Note: the PDK is modified. The flow below ran on IHP SG13G2 with a modified .lib file, in which the cells' delays, pin capacitances and power were randomly rescaled. The results are therefore not those of the original IHP SG13G2. The other PDK files (.lef, .gds, wire RC) are unchanged.

==> src/rtl/serial_adder_pkg.sv <==
// serial_adder_pkg
// Shared types and helpers for the serial adder.
//   state_t    : FSM state encoding (IDLE, RUN, DONE)
//   STATE_W    : width of the state encoding
//   cnt_width  : step-counter width for N digit steps, clog2(N) with a floor of 1
// Optional feature macro used by the design: SERIAL_ADDER_SUB_EN
package serial_adder_pkg;

  localparam int STATE_W = 2;

  typedef enum logic [STATE_W-1:0] {
    IDLE = 2'd0,
    RUN  = 2'd1,
    DONE = 2'd2
  } state_t;

  // A single-step operation still needs a one-bit counter.
  function automatic int cnt_width(input int n);
    return (n > 1) ? $clog2(n) : 1;
  endfunction

endpackage

==> src/rtl/serial_adder_if.sv <==
// serial_adder_if
// Handshake and operand/result bundle between the operand registers and the
// serial adder.
//   start, a, b, cin (and sub when SERIAL_ADDER_SUB_EN is defined) : master -> slave
//   busy, done, sum, cout, ovf                                      : slave -> master
// Optional feature macro: SERIAL_ADDER_SUB_EN adds the sub request bit.
interface serial_adder_if #(
  parameter int WIDTH = 8
);

  logic             start;
  logic [WIDTH-1:0] a;
  logic [WIDTH-1:0] b;
  logic             cin;
`ifdef SERIAL_ADDER_SUB_EN
  logic             sub;
`endif
  logic             busy;
  logic             done;
  logic [WIDTH-1:0] sum;
  logic             cout;
  logic             ovf;

`ifdef SERIAL_ADDER_SUB_EN
  modport master (
    output start, a, b, cin, sub,
    input  busy, done, sum, cout, ovf
  );

  modport slave (
    input  start, a, b, cin, sub,
    output busy, done, sum, cout, ovf
  );
`else
  modport master (
    output start, a, b, cin,
    input  busy, done, sum, cout, ovf
  );

  modport slave (
    input  start, a, b, cin,
    output busy, done, sum, cout, ovf
  );
`endif

endinterface

==> src/rtl/serial_adder_digit_adder.sv <==
// digit_adder
// Combinational DIGIT-bit ripple adder made of full-adder cells.
//   cin   : carry into bit 0
//   a, b  : digit operands
//   s     : digit sum
//   cout  : carry out of the digit MSB
//   c_msb : carry into the digit MSB (used for the signed-overflow flag)
module digit_adder #(
  parameter int DIGIT = 1
) (
  input  logic             cin,
  input  logic [DIGIT-1:0] a,
  input  logic [DIGIT-1:0] b,
  output logic [DIGIT-1:0] s,
  output logic             cout,
  output logic             c_msb
);

  // One full-adder cell: returns {carry_out, sum}.
  function automatic logic [1:0] full_add(input logic x, input logic y, input logic c);
    return {(x & y) | (c & (x ^ y)), x ^ y ^ c};
  endfunction

  // Carry kept in a procedural variable so the chain is a single comb block
  // rather than a self-referencing vector.
  always_comb begin
    logic c;
    c     = cin;
    c_msb = cin;
    s     = '0;
    for (int i = 0; i < DIGIT; i++) begin
      if (i == DIGIT - 1) c_msb = c;
      {c, s[i]} = full_add(a[i], b[i], c);
    end
    cout = c;
  end

endmodule

==> src/rtl/serial_adder.sv <==
// serial_adder
// Multi-cycle adder: sums two WIDTH-bit operands DIGIT bits per clock with a
// start/busy/done handshake, carry-in, carry-out and signed-overflow flag.
//   clk : clock, rising edge
//   rst : asynchronous, active-high reset
//   bus : serial_adder_if slave modport (start, a, b, cin, busy, done, sum, cout, ovf)
// Optional feature macro: SERIAL_ADDER_SUB_EN -- adds bus.sub; sub=1 computes
// a + ~b + 1 (cin ignored), cout is then NOT borrow.
//
// state | meaning
// IDLE  | waiting for start; sum/cout/ovf hold the last result
// RUN   | one digit step per clock, N steps total
// DONE  | result valid, done pulses for this one cycle
module serial_adder
  import serial_adder_pkg::*;
#(
  parameter int WIDTH = 8,
  parameter int DIGIT = 1
) (
  input logic     clk,
  input logic     rst,
  serial_adder_if.slave bus
);

  localparam int N  = WIDTH / DIGIT;
  localparam int CW = cnt_width(N);
  localparam logic [CW-1:0] LAST = CW'(N - 1);

  if (WIDTH < 2) begin : g_bad_width
    $error("serial_adder: WIDTH must be at least 2");
  end
  if (DIGIT < 1 || (WIDTH % DIGIT) != 0) begin : g_bad_digit
    $error("serial_adder: DIGIT must divide WIDTH exactly");
  end

  state_t state, state_nxt;

  logic [WIDTH-1:0]       a_sh;
  logic [WIDTH-1:0]       b_sh;
  logic [WIDTH-1:0]       sum_r;
  logic                   carry;
  logic [CW-1:0]          cnt;
  logic                   cout_r;
  logic                   ovf_r;

  logic                   accept;
  logic                   last;
  logic [WIDTH-1:0]       b_cap;
  logic                   cin_cap;

  logic [DIGIT-1:0]       dig_s;
  logic                   dig_cout;
  logic                   dig_cmsb;
  logic [WIDTH+DIGIT-1:0] sum_cat;

  // Subtraction is folded in at capture time so the run loop is add-only.
`ifdef SERIAL_ADDER_SUB_EN
  always_comb begin
    b_cap   = bus.sub ? ~bus.b : bus.b;
    cin_cap = bus.sub | bus.cin;
  end
`else
  always_comb begin
    b_cap   = bus.b;
    cin_cap = bus.cin;
  end
`endif

  digit_adder #(
    .DIGIT (DIGIT)
  ) u_digit_adder (
    .cin   (carry),
    .a     (a_sh[DIGIT-1:0]),
    .b     (b_sh[DIGIT-1:0]),
    .s     (dig_s),
    .cout  (dig_cout),
    .c_msb (dig_cmsb)
  );

  // New digit enters at the top; after N steps digit 0 has reached bit 0.
  assign sum_cat = {dig_s, sum_r};

  always_ff @(posedge clk or posedge rst) begin
    if (rst) state <= IDLE;
    else     state <= state_nxt;
  end

  always_comb begin
    state_nxt = state;
    accept    = 1'b0;
    last      = 1'b0;
    case (state)
      IDLE: begin
        if (bus.start) begin
          accept    = 1'b1;
          state_nxt = RUN;
        end
      end
      RUN: begin
        if (cnt == LAST) begin
          last      = 1'b1;
          state_nxt = DONE;
        end
      end
      DONE:    state_nxt = IDLE;
      default: state_nxt = IDLE;
    endcase
  end

  always_ff @(posedge clk or posedge rst) begin
    if (rst) begin
      a_sh   <= '0;
      b_sh   <= '0;
      carry  <= 1'b0;
      cnt    <= '0;
      sum_r  <= '0;
      cout_r <= 1'b0;
      ovf_r  <= 1'b0;
    end else if (accept) begin
      a_sh  <= bus.a;
      b_sh  <= b_cap;
      carry <= cin_cap;
      cnt   <= '0;
    end else if (state == RUN) begin
      a_sh  <= a_sh >> DIGIT;
      b_sh  <= b_sh >> DIGIT;
      carry <= dig_cout;
      cnt   <= cnt + 1'b1;
      sum_r <= sum_cat[WIDTH+DIGIT-1:DIGIT];
      if (last) begin
        cout_r <= dig_cout;
        // On the last step the digit MSB is bit WIDTH-1 of the word.
        ovf_r  <= dig_cout ^ dig_cmsb;
      end
    end
  end

  assign bus.busy = (state == RUN);
  assign bus.done = (state == DONE);
  assign bus.sum  = sum_r;
  assign bus.cout = cout_r;
  assign bus.ovf  = ovf_r;

endmodule
==> src/flat_wrapper.sv <==
// flat-port wrapper written by rule: the top's interface ports become plain ports
module serial_adder_flat import serial_adder_pkg::*;
#(
  parameter int WIDTH = 8,
  parameter int DIGIT = 1
)
  (clk, rst, bus_start, bus_a, bus_b, bus_cin, bus_busy, bus_done, bus_sum, bus_cout, bus_ovf);
  serial_adder_if #(.WIDTH(WIDTH)) bus_i ();
  input logic clk;
  input logic rst;
  input wire logic [$bits(bus_i.start)-1:0] bus_start;
  input wire logic [$bits(bus_i.a)-1:0] bus_a;
  input wire logic [$bits(bus_i.b)-1:0] bus_b;
  input wire logic [$bits(bus_i.cin)-1:0] bus_cin;
  output wire logic [$bits(bus_i.busy)-1:0] bus_busy;
  output wire logic [$bits(bus_i.done)-1:0] bus_done;
  output wire logic [$bits(bus_i.sum)-1:0] bus_sum;
  output wire logic [$bits(bus_i.cout)-1:0] bus_cout;
  output wire logic [$bits(bus_i.ovf)-1:0] bus_ovf;
  assign bus_i.start = bus_start;
  assign bus_i.a = bus_a;
  assign bus_i.b = bus_b;
  assign bus_i.cin = bus_cin;
  assign bus_busy = bus_i.busy;
  assign bus_done = bus_i.done;
  assign bus_sum = bus_i.sum;
  assign bus_cout = bus_i.cout;
  assign bus_ovf = bus_i.ovf;
  serial_adder #(.WIDTH(WIDTH), .DIGIT(DIGIT)) u_core (.clk(clk), .rst(rst), .bus(bus_i));
endmodule
==> config.mk <==
export PLATFORM = ihp-sg13g2
export DESIGN_NAME = serial_adder_flat
export DESIGN_NICKNAME = d
export VERILOG_FILES = /design/src/rtl/serial_adder_pkg.sv /design/src/rtl/serial_adder_if.sv /design/src/rtl/serial_adder_digit_adder.sv /design/src/rtl/serial_adder.sv /design/src/flat_wrapper.sv
export SDC_FILE = /design/constraint.sdc
export NUM_CORES = 1
export LEC_CHECK = 0
export BUFFER_PORTS_ARGS = -buffer_cell sg13g2_buf_2
export CAP_MARGIN = 5
export CORE_AREA = 25 25 96 126
export CTS_BUF_LIST = sg13g2_buf_8
export DETAILED_ROUTE_END_ITERATION = 10
export DIE_AREA = 0 0 121 151
export GPL_ROUTABILITY_DRIVEN = 1
export LIB_FILES = /design/modified/sg13g2_stdcell_typ_1p20V_25C.lib
export PLACE_DENSITY = 0.64
export SYNTH_ARGS = -nofsm -noshare
export SYNTH_HDL_FRONTEND = slang
export SYNTH_SLANG_ARGS = --single-unit
==> constraint.sdc <==
create_clock -name clk -period 1.3 [get_ports clk]
set_input_delay 0.13 -clock clk [delete_from_list [all_inputs] [get_ports clk]]
set_output_delay 0.13 -clock clk [all_outputs]
set_load 0.02 [all_outputs]
==> ihp-sg13g2_excerpts/config.mk <==
# Some lines of ihp-sg13g2/config.mk
# The design's config.mk overrides what is set with ?=.
export DONT_USE_CELLS += \
sg13g2_lgcp_1 \
sg13g2_sighold \
sg13g2_slgcp_1 \
sg13g2_dfrbp_2
export IO_PLACER_V ?= Metal2
export IO_PLACER_H ?= Metal3
export MIN_ROUTING_LAYER    ?= Metal2
export MAX_ROUTING_LAYER    ?= Metal5
==> ihp-sg13g2_excerpts/tech.lef <==
# Some lines of ihp-sg13g2/lef/sg13g2_tech.lef
LAYER Metal2
  TYPE ROUTING ;
  DIRECTION VERTICAL ;
  PITCH 0.48 ;
  WIDTH 0.20 ;
END Metal2
LAYER Metal3
  TYPE ROUTING ;
  DIRECTION HORIZONTAL ;
  PITCH 0.42 ;
  WIDTH 0.20 ;
END Metal3
LAYER Metal4
  TYPE ROUTING ;
  DIRECTION VERTICAL ;
  PITCH 0.48 ;
  WIDTH 0.20 ;
END Metal4
LAYER Metal5
  TYPE ROUTING ;
  DIRECTION HORIZONTAL ;
  PITCH 0.42 ;
  WIDTH 0.20 ;
END Metal5
# Some lines of ihp-sg13g2/lef/sg13g2_stdcell.lef
SITE CoreSite
  CLASS CORE ;
  SIZE 0.48 BY 3.78 ;
END CoreSite
==> ihp-sg13g2_excerpts/setRC.tcl <==
# Some lines of ihp-sg13g2/setRC.tcl
# Resistance in kohm and capacitance in pF, per um of wire. Final timing uses extracted values instead.
set_layer_rc -layer Metal2 -resistance 2.53519E-03 -capacitance 1.69121E-04
set_layer_rc -layer Metal3 -resistance 1.54329E-03 -capacitance 1.82832E-04
set_layer_rc -layer Metal4 -resistance 6.31424E-04 -capacitance 1.66454E-04
set_layer_rc -layer Metal5 -resistance 6.84051E-04 -capacitance 8.57431E-05
set_wire_rc -signal -resistance 2.07259E-03 -capacitance 1.73072E-04
set_wire_rc -clock -resistance 2.48603E-03 -capacitance 1.44812E-04
==> ihp-sg13g2_excerpts/modified/cells.lib <==
/* modified .lib: these are not the original PDK's values */
/* An excerpt, not the whole library; the values are the modified ones that the flow read. It holds,
   for a selection of cell families, the type with the most total area after synthesis of run 1. It
   also covers part of the worst setup path after synthesis of run 1. Some of that path's arcs have
   their delay table, with only the index points near the path's slews and loads. Where several
   tables fit an arc's edges, the slowest sets its delay; tables that set no delay on this path are
   left out. The other tables are samples, cut to their first index points. Other cells, attributes
   and tables are omitted. */
/* /design/modified/sg13g2_stdcell_typ_1p20V_25C.lib (modified) */
library (sg13g2_stdcell_typ_1p20V_25C) {
  delay_model : table_lookup;
  capacitive_load_unit (1,pf);
  leakage_power_unit : "1pW";
  time_unit : "1ns";
  voltage_unit : "1V";
  nom_voltage : 1.2;
  power_lut_template (POWER_7x7ds1) {
    variable_1 : input_transition_time;
    variable_2 : total_output_net_capacitance;
  }
  lu_table_template (TIMING_DELAY_7x7ds1) {
    variable_1 : input_net_transition;
    variable_2 : total_output_net_capacitance;
  }
  power_lut_template (passive_POWER_7x1ds1) {
    variable_1 : input_transition_time;
  }
  cell (sg13g2_a22oi_1) {
    area : 10.8486;
    cell_leakage_power : 195.8;
    pin (Y) {
      direction : "output";
      function : "!((A1*A2)+(B1*B2))";
      timing () {
        related_pin : "A1";
        timing_sense : negative_unate;
        timing_type : combinational;
        cell_rise (TIMING_DELAY_7x7ds1) {
          index_1 ("0.0186, 0.0966, 0.174");
          index_2 ("0.001, 0.0234");
          values ( \
            "0.045964, 0.157717", \
            "0.0697238, 0.186028", \
            "0.0838529, 0.209592" \
          );
        }
      }
    }
    pin (A1) {
      direction : "input";
      capacitance : 0.00316568;
    }
    pin (A2) {
      direction : "input";
      capacitance : 0.0031576;
    }
    pin (B1) {
      direction : "input";
      capacitance : 0.00309863;
    }
    pin (B2) {
      direction : "input";
      capacitance : 0.0030757;
    }
  }
  cell (sg13g2_and2_1) {
    area : 9.072;
    cell_leakage_power : 257.331;
    pin (X) {
      direction : "output";
      function : "(A*B)";
    }
    pin (A) {
      direction : "input";
      capacitance : 0.00195777;
    }
    pin (B) {
      direction : "input";
      capacitance : 0.00195281;
    }
  }
  cell (sg13g2_and3_2) {
    area : 12.7008;
    pin (X) {
      direction : "output";
      function : "(A*B*C)";
      timing () {
        related_pin : "C";
        timing_sense : positive_unate;
        timing_type : combinational;
        cell_rise (TIMING_DELAY_7x7ds1) {
          index_1 ("0.0186, 0.0966");
          index_2 ("0.001, 0.0468");
          values ( \
            "0.138762, 0.237452", \
            "0.172087, 0.271084" \
          );
        }
      }
    }
    pin (A) {
      direction : "input";
      capacitance : 0.00196693;
    }
    pin (B) {
      direction : "input";
      capacitance : 0.00194345;
    }
    pin (C) {
      direction : "input";
      capacitance : 0.00194644;
    }
  }
  cell (sg13g2_buf_8) {
    area : 23.5872;
    cell_leakage_power : 1142.94;
    pin (X) {
      direction : "output";
      function : "A";
      timing () {
        related_pin : "A";
        timing_sense : positive_unate;
        timing_type : combinational;
        cell_rise (TIMING_DELAY_7x7ds1) {
          index_1 ("0.0186, 0.0966");
          index_2 ("0.001, 0.1872, 0.312");
          values ( \
            "0.0636923, 0.146731, 0.196739", \
            "0.106793, 0.191172, 0.241011" \
          );
        }
      }
    }
    pin (A) {
      direction : "input";
      capacitance : 0.00659565;
    }
  }
  cell (sg13g2_dfrbpq_1) {
    area : 48.9888;
    cell_leakage_power : 1133.35;
    pin (Q) {
      direction : "output";
      function : "IQ";
      timing () {
        related_pin : "CLK";
        timing_sense : non_unate;
        timing_type : rising_edge;
        cell_rise (TIMING_DELAY_7x7ds1) {
          index_1 ("0.0186, 0.0966");
          index_2 ("0.001, 0.0234, 0.039");
          values ( \
            "0.242284, 0.343412, 0.410552", \
            "0.300519, 0.402538, 0.469858" \
          );
        }
      }
    }
    pin (CLK) {
      direction : "input";
      capacitance : 0.00202187;
      internal_power () {
        rise_power (passive_POWER_7x1ds1) {
          index_1 ("0.0186, 0.0966, 0.174");
          values ( \
            "0.0175644, 0.0169502, 0.0169922" \
          );
        }
      }
    }
    pin (D) {
      direction : "input";
      capacitance : 0.00103632;
    }
    pin (RESET_B) {
      direction : "input";
      capacitance : 0.00371326;
    }
    ff (IQ,IQN) {
      clear : "RESET_B'";
      clocked_on : "CLK";
      next_state : "D";
    }
  }
  cell (sg13g2_inv_1) {
    area : 5.4432;
    cell_leakage_power : 155.618;
    pin (Y) {
      direction : "output";
      function : "!(A)";
      timing () {
        related_pin : "A";
        timing_sense : negative_unate;
        timing_type : combinational;
        cell_rise (TIMING_DELAY_7x7ds1) {
          index_1 ("0.0186, 0.0966");
          index_2 ("0.001, 0.0234");
          values ( \
            "0.0178913, 0.0738603", \
            "0.0346551, 0.11082" \
          );
        }
      }
    }
    pin (A) {
      direction : "input";
      capacitance : 0.00200722;
    }
  }
  cell (sg13g2_mux2_1) {
    area : 18.144;
    cell_leakage_power : 628.164;
    pin (X) {
      direction : "output";
      function : "(!S*A0)+(S*A1)";
      timing () {
        related_pin : "S";
        timing_sense : negative_unate;
        timing_type : combinational;
        when : "(A0 * !A1)";
        cell_fall (TIMING_DELAY_7x7ds1) {
          index_1 ("0.0186, 0.0966");
          index_2 ("0.001, 0.0234");
          values ( \
            "0.178803, 0.264042", \
            "0.22187, 0.307016" \
          );
        }
      }
      internal_power () {
        related_pin : "S";
        rise_power (POWER_7x7ds1) {
          index_1 ("0.0186, 0.0966, 0.174");
          index_2 ("0.001, 0.0234");
          values ( \
            "0.0107106, 0.0111597", \
            "0.0106028, 0.0110291", \
            "0.010566, 0.0109088" \
          );
        }
      }
    }
    pin (A0) {
      direction : "input";
      capacitance : 0.00194638;
    }
    pin (A1) {
      direction : "input";
      capacitance : 0.00201923;
    }
    pin (S) {
      direction : "input";
      capacitance : 0.00353522;
    }
  }
  cell (sg13g2_nand3b_1) {
    area : 12.7008;
    cell_leakage_power : 289.227;
    pin (Y) {
      direction : "output";
      function : "!(!A_N*B*C)";
      timing () {
        related_pin : "A_N";
        timing_sense : positive_unate;
        timing_type : combinational;
        cell_rise (TIMING_DELAY_7x7ds1) {
          index_1 ("0.0186, 0.0966, 0.174");
          index_2 ("0.001, 0.0234");
          values ( \
            "0.0708312, 0.154155", \
            "0.113968, 0.198108", \
            "0.141362, 0.226072" \
          );
        }
      }
    }
    pin (A_N) {
      direction : "input";
      capacitance : 0.00188918;
    }
    pin (B) {
      direction : "input";
      capacitance : 0.00252713;
    }
    pin (C) {
      direction : "input";
      capacitance : 0.00254136;
    }
  }
  cell (sg13g2_nor2b_1) {
    area : 9.072;
    cell_leakage_power : 161.52;
    pin (Y) {
      direction : "output";
      function : "!(A+!B_N)";
    }
    pin (A) {
      direction : "input";
      capacitance : 0.00213414;
    }
    pin (B_N) {
      direction : "input";
      capacitance : 0.00165413;
    }
  }
  cell (sg13g2_nor2b_2) {
    area : 12.7008;
    pin (Y) {
      direction : "output";
      function : "!(A+!B_N)";
      timing () {
        related_pin : "B_N";
        timing_sense : positive_unate;
        timing_type : combinational;
        cell_rise (TIMING_DELAY_7x7ds1) {
          index_1 ("0.0186, 0.0966, 0.174");
          index_2 ("0.001, 0.0468");
          values ( \
            "0.115479, 0.314554", \
            "0.171378, 0.370627", \
            "0.20849, 0.408904" \
          );
        }
      }
    }
    pin (A) {
      direction : "input";
      capacitance : 0.0041403;
    }
    pin (B_N) {
      direction : "input";
      capacitance : 0.00195674;
    }
  }
  cell (sg13g2_o21ai_1) {
    area : 9.072;
    cell_leakage_power : 181.095;
    pin (Y) {
      direction : "output";
      function : "!((A1+A2)*B1)";
      timing () {
        related_pin : "A1";
        timing_sense : negative_unate;
        timing_type : combinational;
        cell_rise (TIMING_DELAY_7x7ds1) {
          index_1 ("0.0186, 0.0966, 0.174");
          index_2 ("0.001, 0.0234");
          values ( \
            "0.0581521, 0.194555", \
            "0.082953, 0.222748", \
            "0.0990791, 0.246876" \
          );
        }
      }
      internal_power () {
        related_pin : "B1";
        rise_power (POWER_7x7ds1) {
          index_1 ("0.0186, 0.0966");
          index_2 ("0.001, 0.0234");
          values ( \
            "0.00208863, 0.002722", \
            "0.00189948, 0.00243091" \
          );
        }
      }
    }
    pin (A1) {
      direction : "input";
      capacitance : 0.00300068;
    }
    pin (A2) {
      direction : "input";
      capacitance : 0.00297313;
    }
    pin (B1) {
      direction : "input";
      capacitance : 0.00285657;
    }
  }
  cell (sg13g2_or2_1) {
    area : 9.072;
    cell_leakage_power : 221.747;
    pin (X) {
      direction : "output";
      function : "(A+B)";
      timing () {
        related_pin : "A";
        timing_sense : positive_unate;
        timing_type : combinational;
        cell_rise (TIMING_DELAY_7x7ds1) {
          index_1 ("0.0186, 0.0966, 0.174");
          index_2 ("0.001, 0.0234, 0.039");
          values ( \
            "0.0817317, 0.177394, 0.240372", \
            "0.135619, 0.232041, 0.295095", \
            "0.170371, 0.268053, 0.331048" \
          );
        }
      }
    }
    pin (A) {
      direction : "input";
      capacitance : 0.00227125;
    }
    pin (B) {
      direction : "input";
      capacitance : 0.00211335;
    }
  }
  cell (sg13g2_xnor2_1) {
    area : 14.5152;
    cell_leakage_power : 409.011;
    pin (Y) {
      direction : "output";
      function : "!(A^B)";
      timing () {
        related_pin : "A";
        timing_sense : non_unate;
        timing_type : combinational;
        cell_rise (TIMING_DELAY_7x7ds1) {
          index_1 ("0.0186, 0.0966");
          index_2 ("0.001, 0.0234, 0.039");
          values ( \
            "0.0794183, 0.272166, 0.403467", \
            "0.119629, 0.319131, 0.450963" \
          );
        }
      }
    }
    pin (A) {
      direction : "input";
      capacitance : 0.00416012;
    }
    pin (B) {
      direction : "input";
      capacitance : 0.00376535;
    }
  }
}
# results with the modified .lib
# The excerpt's cells in the synthesized netlist of run 1
[synth_cells_by_type]
columns = ["cell", "count", "area_um2"]
rows = [
  ["dfrbpq_1", 32, 1567.6],
  ["o21ai_1", 36, 326.6],
  ["mux2_1", 12, 217.7],
  ["a22oi_1", 14, 151.9],
  ["nand3b_1", 4, 50.8],
  ["buf_8", 2, 47.2],
  ["nor2b_1", 4, 36.3],
  ["xnor2_1", 2, 29.0],
  ["inv_1", 4, 21.8],
  ["and2_1", 2, 18.1],
  ["and3_2", 1, 12.7],
  ["nor2b_2", 1, 12.7],
  ["or2_1", 1, 9.1],
  ["types not in the excerpt (10)", 20, 181.4],
  ["total", 135, 2683.0],
]

# Slew, load and delay along the worst setup path after synthesis of run 1
# Ideal clock, no wire load.
[synth_launch]
path_type = "reg2reg"
launch_clock_arrival_ns = 0.0000
[synth_path_arcs]
columns = ["cell", "arc", "edge_in_out", "in_slew_ns", "load_pF", "arc_delay_ns", "out_arrival_ns"]
rows = [
  ["dfrbpq_1", "CLK->Q", "rise->rise", 0.0000, 0.0109, 0.2730, 0.2730],
  ["nor2b_2", "B_N->Y", "rise->rise", 0.0854, 0.0069, 0.1892, 0.4621],
  ["and3_2", "C->X", "rise->rise", 0.0800, 0.0082, 0.1804, 0.6426],
  ["mux2_1", "S->X", "rise->fall", 0.0496, 0.0010, 0.1961, 0.8386],
]
[synth_capture]
t_arrival_ns = 0.8386
required_ns = 1.1054
path_slack_ns = 0.2668

# results with the modified .lib
==> results.json, run 1 <==
{
  "dp_cells": 175,
  "synth_cells": 135,
  "grt_pass1_vias": 1246,
  "dr.first_iter.drc_count": 42,
  "diodes": 0,
  "fmax_mhz": 824.3,
  "worstReg2RegStart": "u_core.state[0]$_DFFE_PP0P_",
  "end_kind": "output pin",
  "grt_pass1_wl_um": 7725,
  "pwr_density_cell_nw_per_um2": 1533,
  "core_area_um2": 6935,
  "synth_area_um2": 2683,
  "min_period_ns": 1.213,
  "skew_ns": 0.002316,
  "htreeDepth": 3,
  "tightest_slew_ns": 0.2333,
  "relSlewSlack": 0.9070,
  "rr_worst_depth": 3,
  "multi_input_area_um2": 961.6,
  "ctsLongestPathBuffers": 2,
  "std_cell_rows": 26,
  "grt_max_degree": 9,
  "setup_viol": 0,
  "seq_area_um2": 1569,
  "die-area_um2": 18270,
  "place_congestion": 0.5350,
  "worstHoldPathType": "in -> reg",
  "grt_util_metal2": 0.09831,
  "tns_ns": 0,
  "fin_crit_sh": 0.9332,
  "taps": 0,
  "p_total_mw": 4.911,
  "start_util": 0.3870,
  "ant_nets": 0,
  "dp_hpwl_um": 3863,
  "wl_per_cell_um": 27.42,
  "synth_seq_cells": 32,
  "rrSetupSlack_ns": 0.16,
  "synth_sequential_area_ratio": 0.5843,
  "grt_util_metal3": 0.06695,
  "r2r_end": "u_core.bus.sum[1]$_DFFE_PP0P_",
  "slowest_stage": "dfrbpq_2",
  "critPathArrivalTime_ns": 1.08,
  "vias_per_cell": 6.375,
  "drc": 0,
  "design_area_um2": 3202,
  "peakVddDrop_uv": 15070,
  "num_vias": 1173,
  "ios": 32,
  "slew_violations": 0,
  "drv_fanout": 0,
  "min_from": "bus_b[0]",
  "clkTransAtPathRegs_ns": 0.03,
  "grtUsagemetal4": 0.0007928,
  "fin_cells": 184,
  "die_h_um": 151,
  "antenna_found_initial": 0,
  "hold_viol": 0,
  "path_max_fanout": 8,
  "cts_made_buffers": 9,
  "grtUsageTotal": 0.04064,
  "yosysUniqueCellTypes": 23,
  "portBuffers": 31,
  "post_dp_cell_area_um2": 2983,
  "area_growth_pct": 19.34,
  "required_ns": 1.17,
  "critical-path-max-stage-delay_ns": 0.31,
  "dieWidth_um": 121,
  "clock-sinks": 32,
  "start_kind": "flop",
  "layout-drive-gt1-share": 0.2500,
  "fin_nets": 206,
  "rsz0062_at_grt": "no",
  "firstDrtPassIters": 4,
  "hold_path_depth": 3,
  "syn_avg_cell_area_um2": 19.88,
  "wirelength_um": 5046,
  "fillers": 408,
  "yosysWarnings": 1,
  "cts_tree": "done",
  "gr-total-overflow": 0,
  "critical_path_class": "reg -> out",
  "max_cap_viol_count": 0,
  "p_leak_nw": 653.2,
  "clkLatencyLatePin_ns": 0.18,
  "clock-root-buffer": "buf_8",
  "crit_path_frequent_cell": "buf_2",
  "syn-num-nets": 155,
  "status": "complete, no violations",
  "grt-busiest-layer": "Metal2",
  "path_cells": "buf_4 -> buf_2 -> nor2b_1 -> buf_2",
  "whs_endpoint": "u_core.b_sh[0]$_DFFE_PP0P_"
}
## area by class of cell
| class | instances | share of cell area |
|---|---|---|
| Multi-Input combinational cell | 88 | 0.3003 |
| Inverter | 4 | 0.006799 |
| Timing Repair Buffer | 51 | 0.1365 |
| Clock buffer | 9 | 0.06629 |
| Sequential cell | 32 | 0.4901 |
## worst max path at each step
stage | from | endpoint | slack (ns) | cells after the start
final | u_core.state[1]$_DFFE_PP0P_ | bus_done | 0.09 | 4
after global routing | u_core.state[0]$_DFFE_PP0P_ | bus_busy | 0.01 | 3
after CTS | u_core.state[1]$_DFFE_PP0P_ | bus_done | 0.008 | 4
after detailed placement | u_core.state[0]$_DFFE_PP0P_ | u_core.bus.sum[1]$_DFFE_PP0P_ | 0.15 | 3
after global placement | u_core.state[1]$_DFFE_PP0P_ | u_core.b_sh[6]$_DFFE_PP0P_ | 0.21 | 5
after floorplan | u_core.state[0]$_DFFE_PP0P_ | u_core.bus.cout$_DFFE_PP0P_ | 0.27 | 3
## per-stage QoR
step	worst slack [ns]	util	hold WS [ns]
final	0.08684	0.4618	0.1602
after global placement	0.2099	0.4301	0.3441
after global routing	0.01309	0.4618	0.1567
after floorplan	0.2668	-	0.2687
after detailed placement	0.1525	0.4301	0.3507
after CTS	0.008077	0.4608	0.1537
## flip-flops by register name, indices dropped and copies added (netlist names)
register	count
u_core.carry	1
u_core.bus.ovf	1
u_core.bus.cout	1
u_core.b_sh	8
u_core.cnt	3
u_core.state	2
u_core.bus.sum	8
u_core.a_sh	8
## critical path: cells and delay by family, from the launching register on
kind,cells,cell delay (ns)
buf+inv,3,0.43
flops,1,0.31
simple gates,1,0.17
## report_power, final
group          switching, mW  internal [mW]
combinational          0.422          0.578
sequential             0.163           3.01
clock                  0.219          0.520
total                  0.803           4.11
## cells in the mapped netlist
cell,count,area share
a21oi_1,1,0.0034
a221oi_1,1,0.0054
a22oi_1,14,0.057
and2_1,2,0.0068
and3_2,1,0.0047
buf_1,4,0.011
buf_2,3,0.010
buf_4,2,0.011
buf_8,2,0.018
dfrbpq_1,32,0.58
inv_1,4,0.0081
mux2_1,12,0.081
nand2_1,4,0.011
nand2b_1,1,0.0034
nand3_1,1,0.0034
nand3b_1,4,0.019
nor2_1,2,0.0054
nor2b_1,4,0.014
nor2b_2,1,0.0047
nor4_1,1,0.0041
o21ai_1,36,0.12
or2_1,1,0.0034
xnor2_1,2,0.011
## layer usage
metal / up-vias / wire [um] / share of wire
Metal5: - / 0 / 0
Metal3: 29 / 2435 / 0.48
Metal4: 0 / 145 / 0.029
Metal1: 612 / - / -
Metal2: 532 / 2465 / 0.49
## layout by cell type, fill, tap and decap left out, types with 2 or more instances in the layout
cell type and instances:
buf_1 17, and2_1 2, dfrbpq_1 31, nand3b_1 4
mux2_1 12, inv_1 4, nor2_1 2, buf_8 9
xnor2_1 2, nand2_1 4, buf_2 33, a22oi_1 14
nor2b_1 4, o21ai_1 36
## logic make-up (layout without fill, tap and decap cells)
family,count (synthesis),count (layout),synth area share
simple gates,22,22,0.07912
xor+xnor,2,2,0.01082
compound gates,52,52,0.1871
flops,32,32,0.5843
mux,12,12,0.08115
buf+inv,15,64,0.05748
## what timing repair did
action	in CTS	in global routing
hold buffers	0	0
setup buffers	0	0
resized for setup	0	2
endpoints found under the setup margin	0	1
(Power assumes the default switching activity.)
==> inputs of run 2 (changes only) <==
==> constraint.sdc (replaced) <==
create_clock -name clk -period 1.4 [get_ports clk]
set_input_delay 0.14 -clock clk [delete_from_list [all_inputs] [get_ports clk]]
set_output_delay 0.14 -clock clk [all_outputs]
set_load 0.02 [all_outputs]
# results with the modified .lib
==> results.json, run 2 (synthesis results as in run 1) <==
{
  "diodes": 0,
  "start_util": 0.3870,
  "drc": 0,
  "num_vias": 1149,
  "wl_per_cell_um": 25.63,
  "tightest_slew_ns": 0.3367,
  "critPathArrivalTime_ns": 1.08,
  "die_h_um": 151,
  "vias_per_cell": 6.177,
  "firstDrtPassIters": 4,
  "grt_max_degree": 9,
  "wirelength_um": 4768,
  "dr.first_iter.drc_count": 70,
  "clkLatencyLatePin_ns": 0.18,
  "hold_path_depth": 3,
  "setup_viol": 0,
  "final_util": 0.4631,
  "grt_pass1_wl_um": 7488,
  "ant_nets": 0,
  "cts_setup_buffers": 0,
  "path_max_fanout": 7,
  "portBuffers": 31,
  "htreeDepth": 3,
  "pwr_density_cell_nw_per_um2": 1414,
  "fin_crit_sh": 0.8707,
  "taps": 0,
  "critical_path_class": "reg -> out",
  "layout-drive-gt1-share": 0.2473,
  "p_total_mw": 4.540,
  "slew_violations": 0,
  "tns_ns": 0,
  "min_period_ns": 1.219,
  "cts_resized": 0,
  "routed-wl-metal3_um": 2442,
  "clkTransAtPathRegs_ns": 0.03,
  "p_leak_nw": 651.1,
  "ctsLongestPathBuffers": 2,
  "grt_pass1_vias": 1236,
  "core_area_um2": 6935,
  "fin_nets": 208,
  "area_growth_pct": 19.68,
  "hold_viol": 0,
  "end_kind": "output pin",
  "fillers": 404,
  "fmax_mhz": 820.4,
  "antenna_found_initial": 0,
  "peakVddDrop_uv": 6958,
  "start_kind": "flop",
  "clock-root-buffer": "buf_8",
  "grtUsageTotal": 0.03915,
  "relSlewSlack": 0.8657,
  "final_common_cell": "o21ai_1",
  "ios": 32,
  "rsz0062_at_grt": "no",
  "dp_hpwl_um": 3746,
  "wirelength_metal2_um": 2256,
  "hold_buffers": 0,
  "gr-total-overflow": 0,
  "clock-sinks": 32,
  "drv_fanout": 0,
  "die-area_um2": 18270,
  "required_ns": 1.26,
  "skew_ns": 0.001340,
  "max_cap_viol_count": 0,
  "std_cell_rows": 26,
  "rr_worst_depth": 5,
  "place_congestion": 0.5294,
  "status": "complete, no violations",
  "layout_common_cells": "36 x o21ai_1, 35 x buf_2, 32 x dfrbpq_1",
  "worstHoldPathType": "in -> reg",
  "wl_metal4_um": 69,
  "cts_made_buffers": 9,
  "cts_tree": "done",
  "dieWidth_um": 121
}
-- run 2: final timing paths --
kind | startpoint | to | slack (ns)
setup / recovery | u_core.state[0]$_DFFE_PP0P_ | bus_busy | 0.18
hold / removal | bus_a[1] | u_core.a_sh[1]$_DFFE_PP0P_ | 0.17
setup reg to reg | u_core.state[0]$_DFFE_PP0P_ | u_core.a_sh[2]$_DFFE_PP0P_ | 0.19
hold reg to reg | u_core.a_sh[6]$_DFFE_PP0P_ | u_core.a_sh[6]$_DFFE_PP0P_ | 0.40
max in group asynchronous | rst | u_core.cnt[0]$_DFFE_PP0P_ | 0.70
min in group asynchronous | rst | u_core.a_sh[5]$_DFFE_PP0P_ | 0.32
-- run 2: per-layer routing --
layer | up-vias | share of wire | GRT usage
Metal1 | 620 | - | -
Metal2 | 516 | 0.47 | 0.08959
Metal3 | 13 | 0.51 | 0.06895
Metal4 | 0 | 0.014 | 0
Metal5 | - | 0 | 0
-- run 2: cell type report --
cell class | instances | area, um^2 | share of cell area
Sequential cell | 32 | 1568 | 0.4881
Multi-Input combinational cell | 88 | 961.6 | 0.2994
Timing Repair Buffer | 53 | 448.2 | 0.1395
Clock buffer | 9 | 212.3 | 0.06610
Inverter | 4 | 21.77 | 0.006780
-- run 2: through the flow --
step / hold WS (ns) / setup WS (ns) / cell area, um^2 / instances
finish: 0.1711 / 0.1810 / 3211 / 186
global route: 0.1669 / 0.06065 / 3211 / 186
detailed placement: 0.3575 / 0.1977 / 2999 / 177
global placement: 0.3538 / 0.2485 / 2999 / 177
CTS: 0.1611 / 0.1649 / 3211 / 186
floorplan: 0.2787 / 0.3668 / 2684 / 135
-- run 2: worst max-delay path, cell delays in order (launching register included) --
cell,delay (ns)
dfrbpq_1,0.33
nor2b_2,0.22
buf_1,0.18
buf_2,0.16
-- run 2: where the power goes --
| group | total, mW | internal [mW] | switching (mW) |
|---|---|---|---|
| registers | 2.94 | 2.79 | 0.152 |
| logic | 0.918 | 0.537 | 0.381 |
| clock network | 0.677 | 0.483 | 0.194 |
==> inputs of run 3 (changes only) <==
--- a/config.mk
+++ b/config.mk
@@ -7,13 +7,14 @@
 export LEC_CHECK = 0
 export BUFFER_PORTS_ARGS = -buffer_cell sg13g2_buf_2
 export CAP_MARGIN = 5
-export CORE_AREA = 25 25 96 126
+export CORE_AREA = 25 25 96 99
 export CTS_BUF_LIST = sg13g2_buf_8
 export DETAILED_ROUTE_END_ITERATION = 10
-export DIE_AREA = 0 0 121 151
+export DIE_AREA = 0 0 121 124
 export GPL_ROUTABILITY_DRIVEN = 1
 export LIB_FILES = /design/modified/sg13g2_stdcell_typ_1p20V_25C.lib
-export PLACE_DENSITY = 0.64
+export PLACE_DENSITY = 0.83
+export SLEW_MARGIN = 20
 export SYNTH_ARGS = -nofsm -noshare
 export SYNTH_HDL_FRONTEND = slang
 export SYNTH_SLANG_ARGS = --single-unit
==> constraint.sdc (replaced) <==
create_clock -name clk -period 1.3 [get_ports clk]
set_input_delay 0.13 -clock clk [delete_from_list [all_inputs] [get_ports clk]]
set_output_delay 0.13 -clock clk [all_outputs]
set_load 0.02 [all_outputs]
# results with the modified .lib
==> results.json, run 3 (synthesis results as in run 1) <==
{
  "skew_ns": 0.002500,
  "clkLatencyLatePin_ns": 0.18,
  "worst-path-stages": 3,
  "ant_nets": 0,
  "ctsLongestPathBuffers": 2,
  "wl_per_cell_um": 27.27,
  "slew_violations": 0,
  "place_congestion": 0.5358,
  "grt_pass1_vias": 1203,
  "p_sw_frac": 0.1666,
  "grtUsageTotal": 0.04780,
  "timing.hold.ws_ns": 0.1649,
  "p_total_mw": 4.922,
  "rr_worst_depth": 5,
  "clock-sinks": 32,
  "gr-total-overflow": 0,
  "cts_made_buffers": 9,
  "std_cell_rows": 19,
  "layout_common_cells": "36 x o21ai_1, 33 x buf_2, 32 x dfrbpq_1",
  "peakVddDrop_uv": 10220,
  "portBuffers": 31,
  "clkTransAtPathRegs_ns": 0.03,
  "dr.first_iter.drc_count": 97,
  "die_h_um": 124,
  "final_common_cell": "o21ai_1",
  "hold_viol": 0,
  "grt_max_degree": 9,
  "antenna_found_initial": 0,
  "final_util": 0.6301,
  "dieWidth_um": 121,
  "die-area_um2": 15000,
  "p_int_mw": 4.102,
  "start_kind": "flop",
  "min_period_ns": 1.200,
  "fmax_mhz": 833.3,
  "htreeDepth": 3,
  "fin_crit_sh": 0.9231,
  "end_kind": "output pin",
  "area_growth_pct": 19.00,
  "grt_pass1_wl_um": 7826,
  "critPathArrivalTime_ns": 1.07,
  "taps": 0,
  "dp_cells": 175,
  "max_cap_viol_count": 0,
  "hold_path_depth": 3,
  "ios": 32,
  "slowest_stage": "dfrbpq_1",
  "wirelength_um": 5018,
  "p_leak_nw": 336.3,
  "pwr_density_cell_nw_per_um2": 1541,
  "drv_fanout": 0,
  "power_frac_seq": 0.645,
  "crit_family": "buffers and inverters",
  "layout-drive-gt1-share": 0.2391,
  "path_buf_inv": 2,
  "fin_nets": 206,
  "clock-root-buffer": "buf_8",
  "tightest_slew_ns": 0.2246,
  "path_max_fanout": 8,
  "relSlewSlack": 0.9104,
  "start_util": 0.5295,
  "p_clk_frac": 0.150,
  "critical-path-max-stage-delay_ns": 0.34,
  "num_vias": 1162,
  "cts_tree": "done",
  "diodes": 0,
  "switching_power_mw": 0.8202,
  "p_comb_frac": 0.205,
  "required_ns": 1.17,
  "drc": 0,
  "fin_cells": 184,
  "setup_viol": 0,
  "dp_hpwl_um": 3785,
  "fillers": 262,
  "rsz0062_at_grt": "no",
  "critical_path_class": "reg -> out",
  "path_cells": "nor2b_2 -> buf_1 -> buf_2",
  "firstDrtPassIters": 4,
  "worstHoldPathType": "in -> reg",
  "core_area_um2": 5068,
  "tns_ns": 0,
  "vias_per_cell": 6.315,
  "status": "complete, no violations"
}
[run 3: changes by cell type in the layout (fill, tap and decap cells not counted), sizes merged]
cell,before,now
buf,62,60
[run 3: per-layer routing]
layer	wire length (um)	GRT usage	share of wire
Metal5	30	0	0.0060
Metal4	11	0	0.0022
Metal3	2256	0.07350	0.45
Metal2	2719	0.1223	0.54
[run 3: cell type report]
class                      count  area [um^2]  share of cell area
multi-input combinational     88        961.6              0.3011
timing repair buffer          51        430.0              0.1347
inverter                       4        21.77            0.006818
sequential                    32         1568              0.4909
clock buffer                   9        212.3             0.06648
[run 3: worst reg2reg max path, delay by kind of cell (launching register included)]
family                 cells  stage delay [ns]
and+or+nand+nor            1             0.23
DFF                        1             0.26
buffers and inverters      2             0.35
AOI/OAI and AO/OA          2             0.13
[run 3: through the flow]
step	cell area [um^2]	worst slack (ns)
floorplan	2684	0.2668
global placement	2977	0.1402
detailed placement	2977	0.1070
CTS	3190	0.08260
global route	3193	0.02395
finish	3193	0.1000
[run 3: power groups by stage]
stage | Combinational [mW] | Clock, mW | Sequential (mW)
finish | 1.01 | 0.740 | 3.17
global route | 1.09 | 0.798 | 3.22
CTS | 1.01 | 0.757 | 3.18
detailed placement | 1.00 | 0 | 3.19
global placement | 0.969 | 0 | 3.17
floorplan | 0.692 | 0 | 3.23
[run 3: worst paths after layout]
path,startpoint,to,slack (ns)
worst max-delay path,u_core.state[1]$_DFFE_PP0P_,bus_busy,0.1
worst min-delay path,bus_a[0],u_core.a_sh[0]$_DFFE_PP0P_,0.16
worst max register to register,u_core.state[0]$_DFFE_PP0P_,u_core.b_sh[1]$_DFFE_PP0P_,0.13
worst min register to register,u_core.b_sh[5]$_DFFE_PP0P_,u_core.b_sh[5]$_DFFE_PP0P_,0.40
max in group asynchronous,rst,u_core.a_sh[4]$_DFFE_PP0P_,0.66
min in group asynchronous,rst,u_core.bus.ovf$_DFFE_PP0P_,0.33
[run 3: what timing repair did]
item                                   4_1_cts  5_1_grt
gates resized for setup                      0        2
endpoints found under the hold margin        0        0
setup buffers                                0        0
setup endpoints to repair                    0        8
hold buffers                                 0        0
